File: config.mk
export PLATFORM = asap7
export DESIGN_NAME = id_ex_pipe_stage
export DESIGN_NICKNAME = d
export VERILOG_FILES = /design/src/rtl/id_ex_pipe_stage.sv
export SDC_FILE = /design/constraint.sdc
export NUM_CORES = 1
export LEC_CHECK = 0
export BUFFER_PORTS_ARGS = -buffer_cell BUFx2_ASAP7_75t_R
export CORE_MARGIN = 1
export CORE_UTILIZATION = 51
export CORNER = TC
export DETAILED_ROUTE_END_ITERATION = 8
export GPL_ROUTABILITY_DRIVEN = 0
export GPL_TIMING_DRIVEN = 0
export PLACE_DENSITY_LB_ADDON = 0.15
export SLEW_MARGIN = 20
export SYNTH_ARGS = -nofsm -noshare
export SYNTH_HDL_FRONTEND = slang
export SYNTH_SLANG_ARGS = --single-unit
export TNS_END_PERCENT = 1
File: constraint.sdc
# times in ps, capacitances in fF
create_clock -name clk -period 280 [get_ports clk]
set_input_delay 0 -clock clk [delete_from_list [all_inputs] [get_ports clk]]
set_output_delay 0 -clock clk [all_outputs]
set_load 1 [all_outputs]
File: src/rtl/id_ex_pipe_stage.sv
// Elastic ID/EX pipeline register with valid/ready handshake, flush and stall counter.
// Define ID_EX_SKID_EN to add a one-entry skid buffer that registers in_ready.
module id_ex_pipe_stage #(
   parameter int unsigned DATA_WIDTH      = 64,
   parameter int unsigned REG_ID_WIDTH    = 5,
   parameter int unsigned ALU_OP_WIDTH    = 7,
   parameter int unsigned ALU_FUNC3_WIDTH = 3,
   parameter int unsigned ALU_FUNC7_WIDTH = 7,
   parameter int unsigned EX_CTRL_WIDTH   = 1 + ALU_OP_WIDTH + ALU_FUNC3_WIDTH + ALU_FUNC7_WIDTH,
   parameter int unsigned CNT_WIDTH       = 16
) (
   input  logic                     clk,
   input  logic                     reset,
   input  logic [DATA_WIDTH-1:0]    pc_in,
   input  logic [DATA_WIDTH-1:0]    data1_in,
   input  logic [DATA_WIDTH-1:0]    data2_in,
   input  logic [DATA_WIDTH-1:0]    imm_in,
   input  logic [REG_ID_WIDTH-1:0]  dest_in,
   input  logic [REG_ID_WIDTH-1:0]  reg1_in,
   input  logic [REG_ID_WIDTH-1:0]  reg2_in,
   input  logic [EX_CTRL_WIDTH-1:0] ex_control_in,
   input  logic [1:0]               mem_control_in,
   input  logic [1:0]               wb_control_in,
   input  logic                     in_valid,
   output logic                     in_ready,
   input  logic                     flush,
   output logic [DATA_WIDTH-1:0]    pc_out,
   output logic [DATA_WIDTH-1:0]    data1_out,
   output logic [DATA_WIDTH-1:0]    data2_out,
   output logic [DATA_WIDTH-1:0]    imm_out,
   output logic [REG_ID_WIDTH-1:0]  dest_out,
   output logic [REG_ID_WIDTH-1:0]  reg1_out,
   output logic [REG_ID_WIDTH-1:0]  reg2_out,
   output logic [EX_CTRL_WIDTH-1:0] ex_control_out,
   output logic [1:0]               mem_control_out,
   output logic [1:0]               wb_control_out,
   output logic                     out_valid,
   input  logic                     out_ready,
   output logic [CNT_WIDTH-1:0]     stall_count
);

   localparam int unsigned PayW = 4 * DATA_WIDTH + 3 * REG_ID_WIDTH + EX_CTRL_WIDTH + 4;

   logic [PayW-1:0]      pay_in;
   logic [PayW-1:0]      main_d, main_q;
   logic                 out_valid_d, out_valid_q;
   logic [CNT_WIDTH-1:0] cnt_d, cnt_q;
   logic [1:0]           mem_raw, wb_raw;
   logic                 in_fire, out_fire;

   assign pay_in = {pc_in, data1_in, data2_in, imm_in, dest_in, reg1_in, reg2_in,
                    ex_control_in, mem_control_in, wb_control_in};

   assign in_fire  = in_valid & in_ready;
   assign out_fire = out_valid_q & out_ready;

`ifdef ID_EX_SKID_EN
   logic [PayW-1:0] skid_d, skid_q;
   logic            skid_valid_d, skid_valid_q;

   // Ready comes straight from a flop, so no combinational path from out_ready.
   assign in_ready = ~skid_valid_q;

   always_comb begin
      main_d       = main_q;
      out_valid_d  = out_valid_q;
      skid_d       = skid_q;
      skid_valid_d = skid_valid_q;
      if (flush) begin
         out_valid_d  = 1'b0;
         skid_valid_d = 1'b0;
      end else if (out_fire) begin
         if (skid_valid_q) begin
            main_d       = skid_q;
            skid_valid_d = 1'b0;
         end else if (in_fire) begin
            main_d = pay_in;
         end else begin
            out_valid_d = 1'b0;
         end
      end else if (in_fire) begin
         if (out_valid_q) begin
            skid_d       = pay_in;
            skid_valid_d = 1'b1;
         end else begin
            main_d      = pay_in;
            out_valid_d = 1'b1;
         end
      end
   end

   always_ff @(posedge clk) begin
      if (reset) begin
         skid_q       <= '0;
         skid_valid_q <= 1'b0;
      end else begin
         skid_q       <= skid_d;
         skid_valid_q <= skid_valid_d;
      end
   end
`else
   assign in_ready = ~out_valid_q | out_ready;

   always_comb begin
      main_d      = main_q;
      out_valid_d = out_valid_q;
      if (flush) begin
         out_valid_d = 1'b0;
      end else if (in_fire) begin
         main_d      = pay_in;
         out_valid_d = 1'b1;
      end else if (out_fire) begin
         out_valid_d = 1'b0;
      end
   end
`endif

   always_comb begin
      cnt_d = cnt_q;
      if (out_valid_q && !out_ready && !flush && (cnt_q != {CNT_WIDTH{1'b1}})) begin
         cnt_d = cnt_q + CNT_WIDTH'(1);
      end
   end

   always_ff @(posedge clk) begin
      if (reset) begin
         main_q      <= '0;
         out_valid_q <= 1'b0;
         cnt_q       <= '0;
      end else begin
         main_q      <= main_d;
         out_valid_q <= out_valid_d;
         cnt_q       <= cnt_d;
      end
   end

   assign {pc_out, data1_out, data2_out, imm_out, dest_out, reg1_out, reg2_out,
           ex_control_out, mem_raw, wb_raw} = main_q;

   // Bubbles must never write memory or the register file.
   assign mem_control_out = out_valid_q ? mem_raw : 2'b00;
   assign wb_control_out  = out_valid_q ? wb_raw : 2'b00;
   assign out_valid       = out_valid_q;
   assign stall_count     = cnt_q;

endmodule

==> flow_summary.yaml, run 1 <==
layout:
  nets: 3697
  fin_cells: 3566
  drive_above_1_share: 0.722
  antenna_cells: 0
  area_delta_synth_final_pct: 67.1
clock_tree:
  cts_made_buffers: 38
  cts-root-buf: "BUFx4"
  htree_num_levels: 2
  clk_latency_ps: 101
  clockBufferDepth: 3
  cts_setup_buffers: 0
  cts_tree: "done"
  clk_pin_slew_worst_paths_ps: 18
  clock-sinks: 310
floorplanning:
  coreArea_sq_um: 394
  initial_core_util: 0.519
  chipHeight_microns: 22.0
  die_w_microns: 22.0
  fp.dieArea_sq_um: 485
  rows: 73
  io-pin-count: 609
placed_design:
  dpl.hpwl_mm: 4.31
  portBuffers: 607
  pre_cts_ws_ps: 9.69
  place_inst: 2413
logic_synthesis:
  syn_nets: 1958
  avgSynthCellArea_sq_um: 0.123
  yosys-top-cells-area: "DFFHQNx1, OA211x2, NAND2x1"
  synth_cell_type_count: 25
  ys_ff_latch: 310
  seq_area_frac_synth: 0.442
  synth_area_sq_um: 204
  synth_ff_type: "DFFHQNx1"
  ys_warn_count: 1
  synth_most_common_cell: "BUFx2"
  yosysTopAreaCell: "DFFHQNx1"
  async_reset_ff_frac: 0
  synth_common_cells: "BUFx2, INVx1, DFFHQNx1"
  syn_inst: 1660
  yosysTopAreaCellShare: 0.442
critical_path:
  worstPathRequired_ps: 366
  crit_fanout: 10
  critical_path_arrival_ps: 371
  critical_path.startpoint_type: "register"
  crit_path_max_incr_delay_ps: 57
  crit_family: "buffers and inverters"
  critPathCaptureType: "register"
  path_buf_inv: 4
  worst_path_max_delay_cell: "DFFHQNx1"
  criticalPathCategory: "register to register"
  crit_chain: "BUFx6f, NOR2x2, OR3x1, BUFx6f, BUFx12f, BUFx12f, NAND2x1, OA211x2"
drt:
  remaining_drc_errors: 0
  wl_mm: 8.58
  ant_nets: 0
  viasPerCell: 6.61
  first_pass_iters: 4
  wl_per_cell_microns: 2.40
  drt_iter0_markers: 556
  wl_m4_mm: 1.28
  wl_m3_mm: 4.35
  vias: 23600
  wl_m2_mm: 2.31
pwr:
  p_per_area_nw_per_um2: 10200
  ir_worst_vdd_mv: 5.54
  leakagePower_nw: 326
sta:
  slew_violations: 0
  rsz0062_at_grt: "yes"
  setup_violations: 53
  max_clock_freq_ghz: 3.50
  whs_ps: -34.3
  hold_violations: 133
  fin_crit_ps: 286
  worst_slack_ps: -5.82
  finalCritPeriodShare: 1.02
  finClkSkew_ps: 8.11
  worst_slew_pin_slew_ps: 79.6
  timing.slew.headroom: 0.751
grt:
  grt_start_max_net_pins: 12
  grt_pass1_vias: 18000
  grt_overflow: 0
  grt_pass1_wl_mm: 9.26
  track_usage: 0.149
job:
  drv_cap: 0
worst_hold_path:
  hold_path.class: "input port to register"
outcome:
  violations: "hold timing, setup timing"
  status: "finished, violations left"
worst paths after layout:
path / from / end / slack (ps) / cells after the start
min: data1_in[60] / main_q[225] / -34 / 4
max reg2reg: out_valid / main_q[79] / -6 / 8
max: out_valid / main_q[79] / -6 / 8
min reg2reg: main_q[112] / main_q[112] / 83 / 2
through the flow:
step | TNS (ps) | total power, mW | cell area, sq um | util
4_1_cts | 0 | 3.25 | 298 | 0.756
3_3_place_gp | 0 | 2.12 | 253 | 0.642
6_report | -85.1 | 3.48 | 342 | 0.867
3_5_place_dp | 0 | 2.12 | 253 | 0.642
2_1_floorplan | 0 | 1.91 | 204 | -
5_1_grt | -177 | 3.54 | 342 | 0.867
repair_timing:
| item | CTS | global route |
|---|---|---|
| hold endpoints to repair | 303 | 294 |
| gates resized for setup | 0 | 3 |
| hold buffers | 496 | 596 |
| setup endpoints to repair | 0 | 73 |
layout make-up:
| class | instances | area (sq um) |
|---|---|---|
| Timing Repair Buffer | 1699 | 124 |
| Sequential cell | 310 | 90.4 |
| Multi-Input combinational cell | 650 | 66.9 |
| Fill cell | 1142 | 52.3 |
| Buffer | 389 | 33.6 |
| Inverter | 311 | 13.6 |
| Clock buffer | 60 | 8.81 |
| Tap cell | 146 | 4.26 |
| Clock inverter | 1 | 0.0729 |
per-layer routing:
metal | share of wire | vias to the layer above | global-route usage
M2 | 0.27 | 11900 | 0.291
M1 | - | 8406 | -
M5 | 0.072 | 8 | 0.0537
M3 | 0.51 | 2682 | 0.304
M6 | 0.00082 | 2 | 0
M7 | 0.00035 | - | 0
M4 | 0.15 | 615 | 0.0815
registers in the layout, indices dropped and copies added (netlist names):
name	cells
main_q	293
out_valid	1
stall_count	16
report_power, final:
part	internal (mW)	switching, mW
Clock	0.577	0.503
Sequential	1.42	0.0713
Combinational	0.554	0.357
Total	2.55	0.931
tightest hold or removal path, cell delays in order:
cell and delay, ps:
BUFx2 15, BUFx2 17, BUFx2 17, OA211x2 30
cell families (layout without fill, tap and decap cells):
| family | after synthesis | count (layout) | share of synthesized area |
|---|---|---|---|
| flops | 310 | 310 | 0.442 |
| buf+inv | 700 | 2460 | 0.231 |
| compound gates | 300 | 300 | 0.172 |
| simple gates | 340 | 340 | 0.147 |
| xor+xnor | 10 | 10 | 0.00799 |
cell usage in the layout (no fill, tap or decap), types with 2 or more instances in the layout:
cell type	Yosys	layout
AOI211x1	2	2
XNOR2x1	2	2
AND3x1	4	4
BUFx3	31	31
OR4x1	7	7
AND4x1	3	3
BUFx4	0	5
OA211x2	294	294
NOR2x1	9	9
XNOR2x2	8	8
DFFHQNx1	310	310
OR3x1	9	9
BUFx8	0	36
NAND2x2	0	3
BUFx2	327	2033
AND2x2	11	11
INVx1	311	311
BUFx4f	1	12
BUFx12f	22	22
NAND2x1	294	291
BUFx6f	8	8
No activity file was read; power rests on OpenSTA's default activity.
==> inputs of run 2 (changes only) <==
SKIP_CTS_REPAIR_TIMING = 1   (was not set)
==> run 2 against run 1 <==
Net effect:
- the flow finishes with violations (hold timing)
- via count decreased by 22%
- core utilization decreased by 11 points
- power decreased by 6.5%
- non-clock buffer count decreased by 594
- maximum frequency increased by 4.2%
- flip-flop and latch count unchanged
- hold slack got worse by 32 ps
- critical endpoint is now main_q[148]
- largest power group unchanged
==> flow_summary.yaml, run 2 (synthesis results as in run 1) <==
layout:
  final_cell_mix: "BUFx2, INVx1, DFFHQNx1"
  final_common_cell: "BUFx2"
  fin_util: 0.757
  area_delta_synth_final_pct: 45.9
  final_cell_area_sq_um: 298
  largest_register_ffs: 293
  drive_above_1_share: 0.662
  antenna_cells: 0
  fin_cells: 2972
  nets: 3103
  top_register: "main_q"
clock_tree:
  clk_latency_ps: 99
  htree_num_levels: 2
  cts_made_buffers: 38
  clock-sinks: 310
  cts-root-buf: "BUFx4"
  cts_tree: "done"
  clk_pin_slew_worst_paths_ps: 16
  clockBufferDepth: 3
placed_design:
  pre_cts_ws_ps: 9.69
  dpl.hpwl_mm: 4.31
  place_inst: 2413
  portBuffers: 607
  dpl_cell_area_sq_um: 253
sta:
  worst_slack_ps: 5.81
  worst_slew_pin_slew_ps: 74.3
  slew_violations: 0
  timing.slew.headroom: 0.768
  finalCritPeriodShare: 0.979
  whs_ps: -66.5
  rsz0062_at_grt: "yes"
  fin_setup_tns_ps: 0
  fin_crit_ps: 274
  finClkSkew_ps: 6.57
  max_clock_freq_ghz: 3.65
  setup_violations: 0
  hold_violations: 294
pwr:
  p_per_area_nw_per_um2: 10900
  total_power_mw: 3.26
  ir_worst_vdd_mv: 4.43
  leakagePower_nw: 285
grt:
  grt_pass1_vias: 15000
  grt_overflow: 0
  grt_pass1_wl_mm: 7.98
  grt_start_max_net_pins: 12
  track_usage: 0.131
drt:
  vias: 18400
  wl_per_cell_microns: 2.05
  ant_nets: 0
  wl_mm: 6.10
  viasPerCell: 6.18
  first_pass_iters: 4
  drt_iter0_markers: 391
  remaining_drc_errors: 0
critical_path:
  critPathCaptureType: "register"
  critical_path_arrival_ps: 357
  worstPathRequired_ps: 363
  r2r_cells: 8
  crit_family: "buffers and inverters"
  criticalPathCategory: "register to register"
  crit_chain: "BUFx6f, NOR2x2, OR3x1, BUFx6f, BUFx12f, BUFx12f, NAND2x1, OA211x2"
  setup.worst_path.start: "out_valid"
  worstSetupPathDepth: 8
  crit_fanout: 11
  critical_path.startpoint_type: "register"
  worst_path_max_delay_cell: "DFFHQNx1"
  path_buf_inv: 4
  r2r-start: "out_valid"
  crit_path_max_incr_delay_ps: 54
floorplanning:
  io-pin-count: 609
  chipHeight_microns: 22.0
  rows: 73
  die_w_microns: 22.0
  initial_core_util: 0.519
  coreArea_sq_um: 394
  fp.dieArea_sq_um: 485
worst_hold_path:
  hold_depth: 2
  hold_path.class: "input port to register"
  hold_path_startpoint: "data1_in[10]"
outcome:
  status: "finished, violations left"
  violations: "hold timing"
job:
  drv_cap: 0
-- run 2: cell count changes in the layout (fill, tap and decap cells not counted), sizes merged --
cell and delta:
BUF -594
-- run 2: final cells by class --
type | instances | area (sq um)
fill | 1746 | 95.6
sequential | 310 | 90.4
timing repair buffer | 1105 | 80.6
multi-input combinational | 650 | 66.8
buffer | 389 | 33.6
inverter | 311 | 13.6
clock buffer | 60 | 8.81
tap | 146 | 4.26
clock inverter | 1 | 0.0729
-- run 2: path summary, 6_finish.rpt --
kind	to	slack, ps
worst max-delay path	main_q[148]	6
worst min-delay path	main_q[175]	-66
worst max register to register	main_q[148]	6
worst min register to register	stall_count[7]	65
-- run 2: per-layer routing --
metal  up-vias  wire length [microns]  GRT usage
M2        9238                   1900      0.255
M3        1507                   2820      0.230
M5           2                    435     0.0751
M7           -                      0          0
M6           2                      0          0
M1        7218                      -          -
M4         408                    942     0.0941
-- run 2: worst reg2reg max path: stages, from the launching register on --
cell	delay, ps
DFFHQNx1	54
BUFx6f	25
NOR2x2	15
OR3x1	33
BUFx6f	26
BUFx12f	32
BUFx12f	31
NAND2x1	15
OA211x2	28
-- run 2: report_power, final --
group / switching (mW) / leakage, nW / internal [mW]
Combinational: 0.280 / 204 / 0.448
Sequential: 0.0623 / 69.7 / 1.42
Clock: 0.468 / 11.6 / 0.576
Total: 0.810 / 285 / 2.45
